Note: the PDK is modified. The flow below ran on ASAP7 with modified .lib files, in which the cells' delays, pin capacitances and power were randomly rescaled. The results are therefore not those of the original ASAP7. The other PDK files (.lef, .gds, wire RC) are unchanged.

**src/rtl/dac_batch_streamer.sv**
```systemverilog
// dac_batch_streamer: FWFT batch FIFO feeding an AXI-stream DAC, primed before streaming
module dac_batch_streamer #(
  parameter int BATCH_WIDTH = 256,
  parameter int DEPTH = 8,
  parameter int PRIME_LEVEL = 2
) (
  input  logic                   clk,
  input  logic                   rst,
  input  logic                   flush,
  input  logic [BATCH_WIDTH-1:0] batch_in,
  input  logic                   batch_valid,
  output logic                   dac_rdy,
  output logic [BATCH_WIDTH-1:0] m_tdata,
  output logic                   m_tvalid,
  input  logic                   m_tready,
  output logic                   streaming,
  output logic [15:0]            underflow_cnt,
  output logic                   overflow
);
  localparam int AW = $clog2(DEPTH);
  localparam int CW = AW + 1;
  typedef enum logic {IDLE, STREAM} state_t;
  state_t state_q, state_d;
  logic [BATCH_WIDTH-1:0] mem_q [DEPTH];
  logic [AW-1:0] wr_ptr_q, wr_ptr_d, rd_ptr_q, rd_ptr_d;
  logic [CW-1:0] count_q, count_d;
  logic [15:0] underflow_cnt_q, underflow_cnt_d;
  logic overflow_q, overflow_d;
  logic wr, pop, uf, empty;
  assign empty = count_q == '0;
  assign dac_rdy = (count_q != CW'(DEPTH)) && !flush && !rst;
  assign wr = batch_valid && dac_rdy;
  assign underflow_cnt = underflow_cnt_q;
  assign overflow = overflow_q;
  // state and FIFO bookkeeping registers; memory contents survive reset
  always_ff @(posedge clk) begin
    if (rst) begin
      state_q <= IDLE;
      wr_ptr_q <= '0;
      rd_ptr_q <= '0;
      count_q <= '0;
      underflow_cnt_q <= '0;
      overflow_q <= 1'b0;
    end else begin
      state_q <= state_d;
      wr_ptr_q <= wr_ptr_d;
      rd_ptr_q <= rd_ptr_d;
      count_q <= count_d;
      underflow_cnt_q <= underflow_cnt_d;
      overflow_q <= overflow_d;
    end
  end
  // batch storage, written only on an accepted batch
  always_ff @(posedge clk) begin
    if (wr) mem_q[wr_ptr_q] <= batch_in;
  end
  // next state: prime in IDLE, fall back to IDLE on underflow or flush
  always_comb begin
    state_d = flush ? IDLE
            : state_q == IDLE ? (count_q >= CW'(PRIME_LEVEL) ? STREAM : IDLE)
            : (m_tready && empty ? IDLE : STREAM);
  end
  // outputs: zeros unless streaming with data; valid in every non-reset cycle
  always_comb begin
    streaming = state_q == STREAM;
    pop = streaming && m_tready && !empty;
    uf = streaming && m_tready && empty;
    m_tdata = (streaming && !empty && !rst) ? mem_q[rd_ptr_q] : '0;
    m_tvalid = !rst;
  end
  // pointer, occupancy and status next values; pointers wrap since DEPTH is a power of two
  always_comb begin
    wr_ptr_d = flush ? '0 : wr_ptr_q + AW'(wr);
    rd_ptr_d = flush ? '0 : rd_ptr_q + AW'(pop);
    count_d = flush ? '0 : count_q + CW'(wr) - CW'(pop);
    underflow_cnt_d = underflow_cnt_q + 16'(uf && underflow_cnt_q != 16'hFFFF);
    overflow_d = overflow_q | (batch_valid && !dac_rdy && !flush);
  end
endmodule

```
**config.mk**
```make
export PLATFORM = asap7
export DESIGN_NAME = dac_batch_streamer
export DESIGN_NICKNAME = d
export VERILOG_FILES = /design/src/rtl/dac_batch_streamer.sv
export SDC_FILE = /design/constraint.sdc
export NUM_CORES = 2
export LEC_CHECK = 0
export BUFFER_PORTS_ARGS = -buffer_cell BUFx2_ASAP7_75t_R
export CAP_MARGIN = 20
export CORE_MARGIN = 1
export CORE_UTILIZATION = 60
export CORNER = TC
export CTS_CLUSTER_SIZE = 20
export DETAILED_ROUTE_END_ITERATION = 6
export HOLD_SLACK_MARGIN = 12.0
export PLACE_DENSITY = 0.92
export SLEW_MARGIN = 10
export SYNTH_ARGS = -nofsm -noshare
export SYNTH_HDL_FRONTEND = slang
export SYNTH_SLANG_ARGS = --single-unit
export TC_NLDM_LIB_FILES = /design/modified/asap7sc7p5t_AO_RVT_TT_nldm_211120.lib /design/modified/asap7sc7p5t_INVBUF_RVT_TT_nldm_220122.lib /design/modified/asap7sc7p5t_OA_RVT_TT_nldm_211120.lib /design/modified/asap7sc7p5t_SIMPLE_RVT_TT_nldm_211120.lib /design/modified/asap7sc7p5t_SEQ_RVT_TT_nldm_220123.lib
```
**constraint.sdc**
```tcl
# times in ps, capacitances in fF
create_clock -name clk -period 800 [get_ports clk]
set_input_delay 80 -clock clk [delete_from_list [all_inputs] [get_ports clk]]
set_output_delay 80 -clock clk [all_outputs]
set_load 1 [all_outputs]
```
**asap7_excerpts/config.mk**
```make
# Excerpt of asap7/config.mk
# The design's config.mk overrides what is set with ?=.
export DONT_USE_CELLS          = *x1p*_ASAP7* *xp*_ASAP7*
export DONT_USE_CELLS          += SDF* ICG*
export IO_PLACER_H             ?= M4
export IO_PLACER_V             ?= M5
export PLACE_DENSITY ?= 0.60
export MIN_ROUTING_LAYER       ?= M2
export MIN_CLK_ROUTING_LAYER   ?= M4
export MAX_ROUTING_LAYER       ?= M7
```
**asap7_excerpts/tech.lef**
```lef
# Excerpt of asap7/lef/asap7_tech_1x_201209.lef
LAYER M1
  TYPE ROUTING ;
  DIRECTION VERTICAL ;
  PITCH 0.036 ;
  WIDTH 0.018 ;
END M1
LAYER M2
  TYPE ROUTING ;
  DIRECTION HORIZONTAL ;
  WIDTH 0.018 ;
  PITCH 0.045 0.036 ;
END M2
LAYER M3
  TYPE ROUTING ;
  DIRECTION VERTICAL ;
  PITCH 0.036 ;
  WIDTH 0.018 ;
END M3
LAYER M4
  TYPE ROUTING ;
  DIRECTION HORIZONTAL ;
  PITCH 0.048 ;
  WIDTH 0.024 ;
END M4
LAYER M5
  TYPE ROUTING ;
  DIRECTION VERTICAL ;
  PITCH 0.048 ;
  WIDTH 0.024 ;
END M5
LAYER M6
  TYPE ROUTING ;
  DIRECTION HORIZONTAL ;
  PITCH 0.064 ;
  WIDTH 0.032 ;
END M6
LAYER M7
  TYPE ROUTING ;
  DIRECTION VERTICAL ;
  PITCH 0.064 ;
  WIDTH 0.032 ;
  TYPE ROUTING ;
  DIRECTION VERTICAL ;
END M7
# Excerpt of asap7/lef/asap7sc7p5t_28_R_1x_220121a.lef
SITE asap7sc7p5t
  CLASS CORE ;
  SIZE 0.054 BY 0.270 ;
END asap7sc7p5t
```
**asap7_excerpts/setRC.tcl**
```tcl
# Excerpt of asap7/setRC.tcl
# kohm/um and fF/um, for estimates until the routed wires are extracted.
set_layer_rc -layer M2 -resistance 4.62311E-02 -capacitance 1.84542E-01
set_layer_rc -layer M3 -resistance 3.63251E-02 -capacitance 1.53955E-01
set_layer_rc -layer M4 -resistance 2.03083E-02 -capacitance 1.89434E-01
set_layer_rc -layer M5 -resistance 1.93005E-02 -capacitance 1.71593E-01
set_layer_rc -layer M6 -resistance 1.18619E-02 -capacitance 1.76146E-01
set_layer_rc -layer M7 -resistance 1.25311E-02 -capacitance 1.47030E-01
set_wire_rc -signal -resistance 3.23151E-02 -capacitance 1.73323E-01
set_wire_rc -clock -resistance 5.13971E-02 -capacitance 1.44549E-01
```
**asap7_excerpts/modified/cells.lib**
```liberty
/* modified .lib: these are not the original PDK's values */
/* Excerpt of the modified library that the flow read. It holds, for a selection of cell families,
   the type with the most total area after synthesis. Some cells of the worst setup path after
   layout are included. Some of that path's arcs have their delay table, with only the index points
   near the path's slews and loads. Of an arc's conditions, only those that set its delay on the
   path are kept. The other tables are samples, cut to their first index points. All files have the
   units and conditions of the first. Other cells, attributes and tables are omitted. */
/* /design/modified/asap7sc7p5t_AO_RVT_TT_nldm_211120.lib (modified) */
library (asap7sc7p5t_AO_RVT_TT_nldm_211120) {
  delay_model : table_lookup;
  capacitive_load_unit (1,ff);
  leakage_power_unit : "1pW";
  time_unit : "1ps";
  voltage_unit : "1V";
  nom_voltage : 0.7;
  lu_table_template (delay_template_7x7_x1) {
    variable_1 : input_net_transition;
    variable_2 : total_output_net_capacitance;
  }
  power_lut_template (power_template_7x7_x1) {
    variable_1 : input_transition_time;
    variable_2 : total_output_net_capacitance;
  }
  cell (AO21x1_ASAP7_75t_R) {
    area : 0.08748;
    leakage_power () {
      value : 80.0798;
    }
    pin (Y) {
      direction : output;
      function : "(A1 * A2) + (B)";
      timing () {
        related_pin : "A1";
        timing_sense : positive_unate;
        timing_type : combinational;
        cell_rise (delay_template_7x7_x1) {
          index_1 ("5, 10");
          index_2 ("0.72, 1.44, 2.88");
          values ( \
            "19.8576, 23.7552, 30.8374", \
            "21.1771, 25.0728, 32.1485" \
          );
        }
      }
      internal_power () {
        related_pin : "B";
        when : "(!A1 * !A2)";
        rise_power (power_template_7x7_x1) {
          index_1 ("5, 10");
          index_2 ("0.72, 1.44, 2.88");
          values ( \
            "0.136447, 0.14192, 0.146401", \
            "0.130831, 0.135995, 0.14064" \
          );
        }
      }
    }
    pin (A1) {
      direction : input;
      capacitance : 0.628308;
      rise_capacitance : 0.628308;
      fall_capacitance : 0.618651;
    }
    pin (A2) {
      direction : input;
      capacitance : 0.644123;
      rise_capacitance : 0.644123;
      fall_capacitance : 0.643659;
    }
    pin (B) {
      direction : input;
      capacitance : 0.644933;
      rise_capacitance : 0.637896;
      fall_capacitance : 0.644933;
    }
  }
}
/* /design/modified/asap7sc7p5t_INVBUF_RVT_TT_nldm_220122.lib (modified) */
library (asap7sc7p5t_INVBUF_RVT_TT_nldm_211120) {
  lu_table_template (delay_template_7x7_x1) {
    variable_1 : input_net_transition;
    variable_2 : total_output_net_capacitance;
  }
  cell (BUFx12f_ASAP7_75t_R) {
    area : 0.26244;
    pin (Y) {
      direction : output;
      function : "A";
      timing () {
        related_pin : "A";
        timing_sense : positive_unate;
        timing_type : combinational;
        cell_fall (delay_template_7x7_x1) {
          index_1 ("20, 40, 80");
          index_2 ("5.76, 11.52");
          values ( \
            "34.3798, 38.1293", \
            "43.8662, 47.7396", \
            "56.8554, 61.045" \
          );
        }
      }
    }
    pin (A) {
      direction : input;
      capacitance : 2.64745;
      rise_capacitance : 2.64745;
      fall_capacitance : 2.64579;
    }
  }
  cell (BUFx2_ASAP7_75t_R) {
    area : 0.0729;
    leakage_power () {
      value : 156.89;
    }
    pin (Y) {
      direction : output;
      function : "A";
    }
    pin (A) {
      direction : input;
      capacitance : 0.603735;
      rise_capacitance : 0.603735;
      fall_capacitance : 0.60368;
    }
  }
  cell (INVx1_ASAP7_75t_R) {
    area : 0.04374;
    leakage_power () {
      value : 35.2996;
    }
    pin (Y) {
      direction : output;
      function : "!A";
      timing () {
        related_pin : "A";
        timing_sense : negative_unate;
        timing_type : combinational;
        cell_rise (delay_template_7x7_x1) {
          index_1 ("5, 10, 20");
          index_2 ("0.72, 1.44");
          values ( \
            "7.32158, 10.4317", \
            "9.22132, 12.3129", \
            "12.2888, 16.1847" \
          );
        }
      }
    }
    pin (A) {
      direction : input;
      capacitance : 0.60133;
      rise_capacitance : 0.60133;
      fall_capacitance : 0.601058;
    }
  }
}
/* /design/modified/asap7sc7p5t_OA_RVT_TT_nldm_211120.lib (modified) */
library (asap7sc7p5t_OA_RVT_TT_nldm_211120) {
  lu_table_template (delay_template_7x7_x1) {
    variable_1 : input_net_transition;
    variable_2 : total_output_net_capacitance;
  }
  cell (OA211x2_ASAP7_75t_R) {
    area : 0.11664;
    leakage_power () {
      value : 161.615;
    }
    pin (Y) {
      direction : output;
      function : "(A1 * B * C) + (A2 * B * C)";
      timing () {
        related_pin : "C";
        timing_sense : positive_unate;
        timing_type : combinational;
        when : "(A1 * A2 * B)";
        cell_fall (delay_template_7x7_x1) {
          index_1 ("160, 320");
          index_2 ("1.44, 2.88");
          values ( \
            "76.9841, 81.0748", \
            "105.394, 110.261" \
          );
        }
      }
    }
    pin (A1) {
      direction : input;
      capacitance : 0.507616;
      rise_capacitance : 0.502448;
      fall_capacitance : 0.507616;
    }
    pin (A2) {
      direction : input;
      capacitance : 0.537584;
      rise_capacitance : 0.537317;
      fall_capacitance : 0.537584;
    }
    pin (B) {
      direction : input;
      capacitance : 0.409564;
      rise_capacitance : 0.409564;
      fall_capacitance : 0.403051;
    }
    pin (C) {
      direction : input;
      capacitance : 0.420632;
      rise_capacitance : 0.420632;
      fall_capacitance : 0.41169;
    }
  }
}
/* /design/modified/asap7sc7p5t_SIMPLE_RVT_TT_nldm_211120.lib (modified) */
library (asap7sc7p5t_SIMPLE_RVT_TT_nldm_211120) {
  lu_table_template (delay_template_7x7_x1) {
    variable_1 : input_net_transition;
    variable_2 : total_output_net_capacitance;
  }
  power_lut_template (power_template_7x7_x1) {
    variable_1 : input_transition_time;
    variable_2 : total_output_net_capacitance;
  }
  cell (AND4x1_ASAP7_75t_R) {
    area : 0.10206;
    leakage_power () {
      value : 66.332;
    }
    pin (Y) {
      direction : output;
      function : "(A * B * C * D)";
    }
    pin (A) {
      direction : input;
      capacitance : 0.59462;
      rise_capacitance : 0.593463;
      fall_capacitance : 0.59462;
    }
    pin (B) {
      direction : input;
      capacitance : 0.552521;
      rise_capacitance : 0.552521;
      fall_capacitance : 0.541169;
    }
    pin (C) {
      direction : input;
      capacitance : 0.549304;
      rise_capacitance : 0.549304;
      fall_capacitance : 0.53609;
    }
    pin (D) {
      direction : input;
      capacitance : 0.567779;
      rise_capacitance : 0.567779;
      fall_capacitance : 0.554802;
    }
  }
  cell (AND4x2_ASAP7_75t_R) {
    area : 0.11664;
    pin (Y) {
      direction : output;
      function : "(A * B * C * D)";
      timing () {
        related_pin : "B";
        timing_sense : positive_unate;
        timing_type : combinational;
        cell_rise (delay_template_7x7_x1) {
          index_1 ("40, 80");
          index_2 ("2.88, 5.76, 11.52");
          values ( \
            "69.6577, 80.9181, 100.199", \
            "80.9612, 92.5716, 112.112" \
          );
        }
      }
    }
    pin (A) {
      direction : input;
      capacitance : 0.594102;
      rise_capacitance : 0.593134;
      fall_capacitance : 0.594102;
    }
    pin (B) {
      direction : input;
      capacitance : 0.551155;
      rise_capacitance : 0.551155;
      fall_capacitance : 0.540222;
    }
    pin (C) {
      direction : input;
      capacitance : 0.548683;
      rise_capacitance : 0.548683;
      fall_capacitance : 0.536434;
    }
    pin (D) {
      direction : input;
      capacitance : 0.565816;
      rise_capacitance : 0.565816;
      fall_capacitance : 0.553128;
    }
  }
  cell (FAx1_ASAP7_75t_R) {
    area : 0.20412;
    leakage_power () {
      value : 137.923;
    }
    pin (CON) {
      direction : output;
      function : "(!A * !B) + (!A * !CI) + (!B * !CI)";
      timing () {
        related_pin : "A";
        timing_sense : negative_unate;
        timing_type : combinational;
        cell_rise (delay_template_7x7_x1) {
          index_1 ("5, 10");
          index_2 ("0.72, 1.44");
          values ( \
            "16.3206, 21.1082", \
            "17.6801, 22.5133" \
          );
        }
      }
    }
    pin (SN) {
      direction : output;
      function : "(A * B * !CI) + (A * !B * CI) + (!A * B * CI) + (!A * !B * !CI)";
    }
    pin (A) {
      direction : input;
      capacitance : 1.64426;
      rise_capacitance : 1.64096;
      fall_capacitance : 1.64426;
    }
    pin (B) {
      direction : input;
      capacitance : 1.79704;
      rise_capacitance : 1.79627;
      fall_capacitance : 1.79704;
    }
    pin (CI) {
      direction : input;
      capacitance : 1.34501;
      rise_capacitance : 1.34307;
      fall_capacitance : 1.34501;
    }
  }
  cell (NAND2x1_ASAP7_75t_R) {
    area : 0.08748;
    leakage_power () {
      value : 101.271;
    }
    pin (Y) {
      direction : output;
      function : "(!A) + (!B)";
      timing () {
        related_pin : "A";
        timing_sense : negative_unate;
        timing_type : combinational;
        cell_rise (delay_template_7x7_x1) {
          index_1 ("5, 10, 20");
          index_2 ("0.72, 1.44, 2.88");
          values ( \
            "11.8299, 15.2091, 21.8", \
            "13.7854, 17.2756, 23.8445", \
            "17.9558, 21.3801, 28.0304" \
          );
        }
      }
    }
    pin (A) {
      direction : input;
      capacitance : 0.891165;
      rise_capacitance : 0.891165;
      fall_capacitance : 0.858574;
    }
    pin (B) {
      direction : input;
      capacitance : 0.891298;
      rise_capacitance : 0.889959;
      fall_capacitance : 0.891298;
    }
  }
  cell (NOR2x1_ASAP7_75t_R) {
    area : 0.08748;
    leakage_power () {
      value : 86.9866;
    }
    pin (Y) {
      direction : output;
      function : "(!A * !B)";
      internal_power () {
        related_pin : "B";
        rise_power (power_template_7x7_x1) {
          index_1 ("5, 10, 20");
          index_2 ("0.72, 1.44, 2.88");
          values ( \
            "0.330717, 0.337199, 0.341856", \
            "0.320232, 0.330206, 0.332972", \
            "0.313033, 0.318348, 0.324252" \
          );
        }
      }
    }
    pin (A) {
      direction : input;
      capacitance : 1.1816;
      rise_capacitance : 1.13722;
      fall_capacitance : 1.1816;
    }
    pin (B) {
      direction : input;
      capacitance : 1.20027;
      rise_capacitance : 1.20027;
      fall_capacitance : 1.19736;
    }
  }
  cell (NOR3x2_ASAP7_75t_R) {
    area : 0.2916;
    pin (Y) {
      direction : output;
      function : "(!A * !B * !C)";
      timing () {
        related_pin : "C";
        timing_sense : negative_unate;
        timing_type : combinational;
        cell_fall (delay_template_7x7_x1) {
          index_1 ("40, 80");
          index_2 ("5.76, 11.52, 23.04");
          values ( \
            "28.014, 36.7044, 53.2586", \
            "37.8229, 48.5142, 65.951" \
          );
        }
      }
    }
    pin (A) {
      direction : input;
      capacitance : 3.14216;
      rise_capacitance : 3.14216;
      fall_capacitance : 3.13291;
    }
    pin (B) {
      direction : input;
      capacitance : 3.07289;
      rise_capacitance : 2.95262;
      fall_capacitance : 3.07289;
    }
    pin (C) {
      direction : input;
      capacitance : 2.83469;
      rise_capacitance : 2.70124;
      fall_capacitance : 2.83469;
    }
  }
  cell (OR3x1_ASAP7_75t_R) {
    area : 0.08748;
    leakage_power () {
      value : 101.75;
    }
    pin (Y) {
      direction : output;
      function : "(A) + (B) + (C)";
      timing () {
        related_pin : "A";
        timing_sense : positive_unate;
        timing_type : combinational;
        cell_rise (delay_template_7x7_x1) {
          index_1 ("5, 10, 20");
          index_2 ("0.72, 1.44");
          values ( \
            "12.1073, 14.8921", \
            "13.6322, 16.4118", \
            "16.2484, 19.0347" \
          );
        }
      }
    }
    pin (A) {
      direction : input;
      capacitance : 0.490952;
      rise_capacitance : 0.490952;
      fall_capacitance : 0.489212;
    }
    pin (B) {
      direction : input;
      capacitance : 0.459041;
      rise_capacitance : 0.449647;
      fall_capacitance : 0.459041;
    }
    pin (C) {
      direction : input;
      capacitance : 0.459279;
      rise_capacitance : 0.449008;
      fall_capacitance : 0.459279;
    }
  }
  cell (XNOR2x2_ASAP7_75t_R) {
    area : 0.16038;
    leakage_power () {
      value : 163.211;
    }
    pin (Y) {
      direction : output;
      function : "(A * B) + (!A * !B)";
      timing () {
        related_pin : "A";
        timing_sense : positive_unate;
        timing_type : combinational;
        when : "B";
        cell_rise (delay_template_7x7_x1) {
          index_1 ("5, 10, 20");
          index_2 ("1.44, 2.88, 5.76");
          values ( \
            "32.6224, 38.1279, 47.5826", \
            "34.3424, 39.8472, 49.3038", \
            "37.6915, 43.178, 52.5994" \
          );
        }
      }
    }
    pin (A) {
      direction : input;
      capacitance : 1.18664;
      rise_capacitance : 1.18144;
      fall_capacitance : 1.18664;
    }
    pin (B) {
      direction : input;
      capacitance : 1.14722;
      rise_capacitance : 1.14722;
      fall_capacitance : 1.01964;
    }
  }
}
/* /design/modified/asap7sc7p5t_SEQ_RVT_TT_nldm_220123.lib (modified) */
library (asap7sc7p5t_SEQ_RVT_TT_nldm_220123) {
  lu_table_template (delay_template_7x7) {
    variable_1 : input_net_transition;
    variable_2 : total_output_net_capacitance;
  }
  power_lut_template (passive_power_template_7x1) {
    variable_1 : input_transition_time;
  }
  cell (DFFHQNx1_ASAP7_75t_R) {
    area : 0.2916;
    leakage_power () {
      value : 202.169;
    }
    pin (QN) {
      direction : output;
      function : "IQN";
    }
    pin (CLK) {
      direction : input;
      capacitance : 0.531704;
      rise_capacitance : 0.531403;
      fall_capacitance : 0.531704;
      internal_power () {
        when : "(!D * !QN)";
        fall_power (passive_power_template_7x1) {
          index_1 ("5, 10");
          values ( \
            "0.654174, 0.650262" \
          );
        }
      }
    }
    pin (D) {
      direction : input;
      capacitance : 0.625881;
      rise_capacitance : 0.625881;
      fall_capacitance : 0.622391;
    }
    ff (IQN,IQNN) {
      clocked_on : "CLK";
      next_state : "!D";
    }
  }
  cell (DFFHQNx2_ASAP7_75t_R) {
    area : 0.30618;
    pin (QN) {
      direction : output;
      function : "IQN";
      timing () {
        related_pin : "CLK";
        timing_sense : non_unate;
        timing_type : rising_edge;
        cell_rise (delay_template_7x7) {
          index_1 ("20, 40");
          index_2 ("1.44, 2.88, 5.76");
          values ( \
            "88.6737, 97.2069, 110.6", \
            "96.8225, 105.336, 118.739" \
          );
        }
      }
    }
    pin (CLK) {
      direction : input;
      capacitance : 0.531842;
      rise_capacitance : 0.531842;
      fall_capacitance : 0.531458;
    }
    pin (D) {
      direction : input;
      capacitance : 0.626112;
      rise_capacitance : 0.626112;
      fall_capacitance : 0.622579;
    }
    ff (IQN,IQNN) {
      clocked_on : "CLK";
      next_state : "!D";
    }
  }
}
```
Results with the modified .lib:
Word-level counts from Yosys, hierarchy flattened:

Memories as Yosys holds them, arrays and structs flattened. A register that Yosys moved wholly into a read port is not among the register bits.
Cells that the tools add are included.

* register bits: 28
* RAM bits: 2048
* output and inout bits: 276
* memories kept: 1

* add/subtract/negate cells: 5
* $lt $le $gt $ge: 1
* equal/unequal tests: 2
* mux-type cells: 7
* bitwise logic cells: 1
* reductions and logical operators: 18

Memory list
* mem_q: words 8, width 256, rd ports 1, clocked after memory_dff 1, write ports 1, RTL line 24 `logic [BATCH_WIDTH-1:0] mem_q [DEPTH];`

Operators by type and width (count)
* 256-bit two-way mux: 1
* 16-bit by 1-bit adder with 16-bit output: 1
* 16-bit != test, second input constant: 1
* 1-bit logical AND: 12
* 3-bit by 1-bit adder with 3-bit output: 2
* 1-bit two-way mux: 5
* 4-bit by 1-bit adder with 4-bit output: 1
* 4-bit by 2-bit >= comparator with 1-bit output, second input constant: 1
* 1-bit logical NOT: 4
* 4-bit logical NOT: 1
* 4-bit != test, second input constant: 1
* 4-bit by 1-bit subtractor with 4-bit output: 1
* 3-bit two-way mux: 1
* 2-bit OR reduction: 1
* 1-bit OR: 1

Logic depth before layout (Yosys ltp):

* depth in word-level cells: 7
* depth in mapped cells: 12
* mapped depth without buffers: 8

Worst setup path after synthesis:

OpenSTA, ideal clock, no wires.

* kind: reg-to-reg
* from: register count_q[2]
* to: register count_q[2]
* library setup time: 30.9 ps
* arrival: 516.1 ps
* required time: 769.1 ps
* path slack: 253.0 ps
* stages on the path, launching flop included: 13
* period minus slack after synthesis: 547.0 ps
* cells stage by stage: DFFHQNx1 -> BUFx6f -> NAND3x1 -> OA211x2 -> BUFx6f -> BUFx6f -> BUFx3 -> BUFx2 -> NOR2x1 -> FAx1 -> XNOR2x2 -> XNOR2x2 -> AND2x2

* longest elaborated chain between the ends: 6
* elaborated cells between the ends (all ways): 9
* classes of those cells: 2 x add/sub; 1 x eq/ne; 6 x reduce/logical

RTL lines
* from (decl): RTL line 26 `logic [CW-1:0] count_q, count_d;`
* from (signal assigned): RTL line 48 `count_q <= count_d;`
* 4-bit != test: RTL line 31 `assign dac_rdy = (count_q != CW'(DEPTH)) && !flush && !rst;`
* 1-bit logical AND (2 in series): RTL line 31
* 1-bit logical AND: RTL line 32 `assign wr = batch_valid && dac_rdy;`
* 4-bit by 1-bit adder with 4-bit output: RTL line 75 `count_d = flush ? '0 : count_q + CW'(wr) - CW'(pop);`
* 4-bit by 1-bit subtractor with 4-bit output *: RTL line 75

Mark *: on every way between the ends. The rest lies on a longest branch, timed or not.
A chain may end at the register's enable or synchronous reset.

Worst setup path after layout:

* from: register count_q[2]
* to: output m_tdata[144]

* longest elaborated chain between the ends: 5

RTL lines
* 4-bit logical NOT: RTL line 30 `assign empty = count_q == '0;`
* 1-bit logical NOT: RTL line 68 `m_tdata = (streaming && !empty && !rst) ? mem_q[rd_ptr_q] : '0;`
* 1-bit logical AND (2 in series): RTL line 68
* 256-bit two-way mux: RTL line 68
* to (decl): RTL line 13 `output logic [BATCH_WIDTH-1:0] m_tdata,`

No other way between the ends.

The excerpt's cells in the synthesized netlist:

Instances and area
* DFFHQNx1: count 2076, total area 605.362 µm²
* AO21x1: count 2311, total area 202.166 µm²
* NOR2x1: count 1546, total area 135.244 µm²
* OA211x2: count 1026, total area 119.673 µm²
* NAND2x1: count 1032, total area 90.279 µm²
* BUFx2: count 646, total area 47.093 µm²
* INVx1: count 1055, total area 46.146 µm²
* AND4x1: count 264, total area 26.944 µm²
* OR3x1: count 264, total area 23.095 µm²
* XNOR2x2: count 10, total area 1.604 µm²
* BUFx12f: count 6, total area 1.575 µm²
* AND4x2: count 2, total area 0.233 µm²
* FAx1: count 1, total area 0.204 µm²
* other types (17): count 869, total area 89.025 µm²
* total: count 11108, total area 1388.643 µm²

Slew, load and delay along the final worst setup path:

With extracted wires. A load is pins plus wire; the timer also models wire resistance, so a delay can differ from the table's value at that load.

* kind: reg-to-output
* clock arrival at the launching flip-flop: 189.0 ps

Arcs
* DFFHQNx2: timing arc CLK to QN, edges rise to rise, input wire delay 0.0 ps, slew at the input 31.9 ps, fanout 5, load capacitance 4.11 fF, arc delay 107.6 ps, arrival at the output 296.6 ps
* AND4x2: timing arc B to Y, edges rise to rise, input wire delay 0.4 ps, slew at the input 52.4 ps, fanout 3, load capacitance 5.07 fF, arc delay 81.4 ps, arrival at the output 378.4 ps
* NOR3x2: timing arc C to Y, edges rise to fall, input wire delay 1.0 ps, slew at the input 51.4 ps, fanout 5, load capacitance 7.79 fF, arc delay 33.4 ps, arrival at the output 412.9 ps
* BUFx12f: timing arc A to Y, edges fall to fall, input wire delay 2.2 ps, slew at the input 47.7 ps, fanout 5, load capacitance 10.11 fF, arc delay 46.9 ps, arrival at the output 462.1 ps
* BUFx24: timing arc A to Y, edges fall to fall, input wire delay 7.3 ps, slew at the input 32.2 ps, fanout 67, load capacitance 52.49 fF, arc delay 57.2 ps, arrival at the output 526.6 ps
* OA211x2: timing arc C to Y, edges fall to fall, input wire delay 74.7 ps, slew at the input 237.1 ps, fanout 1, load capacitance 2.68 fF, arc delay 94.3 ps, arrival at the output 695.6 ps
* BUFx2: timing arc A to Y, edges fall to fall, input wire delay 0.7 ps, slew at the input 24.1 ps, fanout 1, load capacitance 1.34 fF, arc delay 39.6 ps, arrival at the output 735.9 ps

* arrival: 736.0 ps
* required time: 720.0 ps
* path slack: -16.0 ps

Results with the modified .lib:
==> impl_metrics.prom <==
# TYPE chip_impl_metric gauge
chip_impl_metric{name="start_util",unit="%"} 60.5
chip_impl_metric{name="via_per_inst",unit=""} 8.40
chip_impl_metric{name="die-width",unit="um"} 50.1
chip_impl_metric{name="clockBufferDepth",unit=""} 3
chip_impl_info{name="grt_setup_unrepaired",value="yes"} 1
chip_impl_metric{name="io_buffer_count",unit=""} 536
chip_impl_info{name="root_driver",value="BUFx16f_ASAP7_75t_R"} 1
chip_impl_metric{name="vias",unit=""} 107869
chip_impl_info{name="yosysTopAreaCell",value="DFFHQNx1_ASAP7_75t_R"} 1
chip_impl_metric{name="final.min_clock_period",unit="ps"} 816
chip_impl_metric{name="clock.fmax",unit="GHz"} 1.23
chip_impl_info{name="worstHoldStart",value="batch_in[172]"} 1
chip_impl_info{name="hp-class",value="in -> reg"} 1
chip_impl_metric{name="placed_area",unit="sq um"} 1390
chip_impl_metric{name="final_min_period_over_clock_period",unit="%"} 102
chip_impl_metric{name="syn_area_per_cell",unit="sq um"} 0.125
chip_impl_metric{name="fp.dieH",unit="um"} 50.1
chip_impl_metric{name="route.detailed.drc",unit=""} 0
chip_impl_metric{name="synth.cell_area",unit="sq um"} 1390
chip_impl_metric{name="totalNegativeSetupSlack",unit="ps"} -227
chip_impl_metric{name="worstPathRequired",unit="ps"} 720
chip_impl_metric{name="timing.max_slew.rel_slack",unit="%"} 3.41
chip_impl_metric{name="slew_viol_final",unit=""} 0
chip_impl_metric{name="synth.ff_latch_count",unit=""} 2076
chip_impl_info{name="worstSetupStartpointType",value="flip-flop"} 1
chip_impl_metric{name="total_clock_buffers_created_by_cts",unit=""} 114
chip_impl_info{name="critPathTopFamily",value="buffers and inverters"} 1
chip_impl_metric{name="m4_length",unit="um"} 5860
chip_impl_metric{name="design_area_final",unit="sq um"} 1550
chip_impl_metric{name="nNetsFinal",unit=""} 12637
chip_impl_info{name="hold_crit_endpoint",value="mem_q[5][172]$_DFFE_PP_"} 1
chip_impl_metric{name="worst_ep_arrival_time",unit="ps"} 736
chip_impl_metric{name="yosysWarningCount",unit=""} 1
chip_impl_metric{name="clock_tree.htree_level_count",unit=""} 3
chip_impl_info{name="critPathSlowestCell",value="DFFHQNx2_ASAP7_75t_R"} 1
chip_impl_metric{name="cts_sinks",unit=""} 2076
chip_impl_metric{name="worst_r2r_path_depth",unit=""} 7
chip_impl_metric{name="drt_wl_total",unit="um"} 35700
chip_impl_info{name="outcome",value="complete, but fails checks"} 1
chip_impl_metric{name="gpl.final_weighted_congestion",unit=""} 0.577
chip_impl_info{name="violations_in_the_final_reports",value="setup timing"} 1
chip_impl_metric{name="total_power",unit="mW"} 6.97
chip_impl_metric{name="synth_async_sr_flop_share",unit="%"} 0
chip_impl_metric{name="clkLatencyLatePin",unit="ps"} 189
chip_impl_metric{name="max-vdd-ir-drop",unit="mV"} 3.51
chip_impl_metric{name="detailedRoute.firstIterationViolations",unit=""} 3170
chip_impl_metric{name="ioPinCount",unit=""} 537
chip_impl_metric{name="grt_first_pass_wirelength",unit="um"} 52600
chip_impl_info{name="path_class",value="reg -> out"} 1
chip_impl_metric{name="finalSetupViolations",unit=""} 30
chip_impl_metric{name="final.setup.worst_slack",unit="ps"} -16.0
chip_impl_metric{name="fin_worst_hold_slack",unit="ps"} 38.6
chip_impl_metric{name="drive_above_1_share",unit="%"} 30.7
chip_impl_metric{name="grt.overflow.total",unit=""} 0
chip_impl_metric{name="wl_per_cell",unit="um"} 2.78
chip_impl_metric{name="cts.reportedPaths.clkPinSlew",unit="ps"} 32
chip_impl_info{name="reg2reg_from",value="count_q[2]$_SDFF_PP0_"} 1
chip_impl_metric{name="synthesis.nets",unit=""} 11370
chip_impl_metric{name="placement_rows",unit=""} 177
chip_impl_metric{name="synth-seq-area-share",unit="%"} 43.6
chip_impl_metric{name="antenna_left",unit=""} 0
chip_impl_metric{name="place_hpwl",unit="um"} 19700
chip_impl_metric{name="grt_max_degree",unit=""} 176
chip_impl_metric{name="yosysUniqueCellTypes",unit=""} 30
chip_impl_info{name="synthMostInstantiatedCell",value="AO21x1_ASAP7_75t_R"} 1
chip_impl_info{name="ys.flop_type",value="DFFHQNx1_ASAP7_75t_R"} 1
chip_impl_metric{name="hold_path_depth",unit=""} 5
chip_impl_metric{name="grt_pass1_vias",unit=""} 98778
chip_impl_metric{name="m2_length",unit="um"} 10300
chip_impl_metric{name="cpPeakStageDelay",unit="ps"} 108
chip_impl_metric{name="dr_wl_m3",unit="um"} 18200
chip_impl_info{name="setup.worst_path.end_class",value="primary output"} 1
chip_impl_metric{name="area_growth_syn_to_layout",unit="%"} 11.4
chip_impl_metric{name="grt_util_overall",unit="%"} 16.0
chip_impl_metric{name="cap_violations",unit=""} 0
chip_impl_info{name="rr_endpoint",value="mem_q[0][85]$_DFFE_PP_"} 1
chip_impl_metric{name="timing.reg2reg.setup_slack",unit="ps"} 140
chip_impl_metric{name="hold_viol_final",unit=""} 0
chip_impl_info{name="ys_top_cells_by_count",value="AO21x1_ASAP7_75t_R (2311), DFFHQNx1_ASAP7_75t_R (2076), NOR2x1_ASAP7_75t_R (1546)"} 1
chip_impl_metric{name="path_max_fanout",unit=""} 67
chip_impl_metric{name="placeableCoreArea",unit="sq um"} 2300
chip_impl_info{name="largest_cells_by_area_after_synthesis",value="DFFHQNx1_ASAP7_75t_R (44%), AO21x1_ASAP7_75t_R (15%), NOR2x1_ASAP7_75t_R (9.7%)"} 1
chip_impl_metric{name="worst_clock_skew",unit="ps"} 24.5
chip_impl_metric{name="antenna_cells_inserted",unit=""} 0
chip_impl_info{name="critical_path.cell_chain",value="AND4x2, NOR3x2, BUFx12f, BUFx24, OA211x2, BUFx2"} 1
chip_impl_info{name="cts_tree",value="done"} 1
chip_impl_metric{name="powerDensity",unit="nW/um^2"} 4510
chip_impl_metric{name="drt_first_pass_iters",unit=""} 5
chip_impl_metric{name="worst_tran_pin_value",unit="ps"} 309
chip_impl_metric{name="worst-path-buf-inv",unit=""} 3
chip_impl_metric{name="dp_slack",unit="ps"} 154
chip_impl_metric{name="leakagePower",unit="nW"} 1550
chip_impl_metric{name="floorplan.die_area",unit="sq um"} 2510
chip_impl_metric{name="netlist.area_leader.share",unit="%"} 43.6
chip_impl_metric{name="netlist_instances",unit=""} 11108
## per-stage QoR
step,utilization [%],std cells
3_3_place_gp,60.5,11385
4_1_cts,66.9,12797
5_1_grt,67.3,12839
3_5_place_dp,60.5,11387
2_1_floorplan,-,11108
6_report,67.3,12839
## cells in the final DEF (no fill, tap or decap), drive strengths merged, types with 6 or more instances in the layout
cell type and n:
AND2 272, AND3 16, AND4 266, AO21 2311, BUF 2212, DFFHQN 2076, INV 1074, NAND2 1032
NOR2 1546, OA21 260, OA211 1026, OR3 264, OR4 6, XNOR2 10
## how the worst max path moves through the flow
stage | start | endpoint | slack [ps] | cells after the start
final | count_q[2]$_SDFF_PP0_ | m_tdata[144] | -16 | 6
after global routing | count_q[2]$_SDFF_PP0_ | m_tdata[144] | -31 | 6
after CTS | rd_ptr_q[0]$_SDFF_PP0_ | m_tdata[186] | -20 | 6
after detailed placement | rd_ptr_q[0]$_SDFF_PP0_ | m_tdata[233] | 154 | 8
after global placement | rd_ptr_q[0]$_SDFF_PP0_ | m_tdata[236] | 160 | 8
after floorplan | count_q[2]$_SDFF_PP0_ | count_q[2]$_SDFF_PP0_ | 253 | 12
## report_power, final
part | internal, mW | switching (mW) | leakage, nW
sequential | 3.73 | 0.0927 | 395
clock | 1.30 | 1.14 | 93.1
combinational | 0.404 | 0.293 | 1060
## what timing repair did
item,CTS,global route
pin swaps,0,11
endpoints found under the setup margin,241,230
hold buffers,1272,0
setup buffers,0,17
gates resized for setup,68,45
gates cloned,1,22
endpoints found under the hold margin,2072,0
## cells by family (layout without fill, tap and decap cells)
family	count (synthesis)	after routing	synth area share, %
AO/OA/AOI/OAI	3604	3604	25.1
AND/OR/NAND/NOR	3414	3414	21.9
flip-flops	2076	2076	43.6
buffers and inverters	2001	3289	9.25
XOR/XNOR	12	12	0.139
adder cells (fa/ha/maj)	1	1	0.0147
## layer usage
| metal | up-vias | part of all wire, % | track usage [%] |
|---|---|---|---|
| M6 | 0 | 0.14 | 0 |
| M5 | 34 | 3.7 | 3.90 |
| M7 | - | 0 | 0 |
| M1 | 39336 | - | - |
| M3 | 10725 | 51 | 34.5 |
| M4 | 1247 | 16 | 3.88 |
| M2 | 56527 | 29 | 35.3 |
## sequential cells by signal, indices dropped and copies added (netlist names)
| name | flops |
|---|---|
| wr_ptr_q | 3 |
| overflow | 1 |
| rd_ptr_q | 3 |
| streaming | 1 |
| count_q | 4 |
| underflow_cnt | 16 |
| mem_q | 2048 |
## area by class of cell
type	count	area, sq um
Fill cell	8459	750
Multi-Input combinational cell	7031	655
Sequential cell	2076	605
Timing Repair Buffer	2097	176
Clock buffer	115	48.9
Inverter	1055	46.3
Tap cell	443	12.9
Clock inverter	22	2.16
## worst register-to-register path, stage delays in order (launching register included)
cell and delay, ps:
DFFHQNx2_ASAP7_75t_R 113, BUFx3_ASAP7_75t_R 54, NAND3x1_ASAP7_75t_R 29, OA211x2_ASAP7_75t_R 59
BUFx6f_ASAP7_75t_R 77, BUFx6f_ASAP7_75t_R 157, AND4x1_ASAP7_75t_R 110, AO21x1_ASAP7_75t_R 26
(Power assumes the default switching activity.)
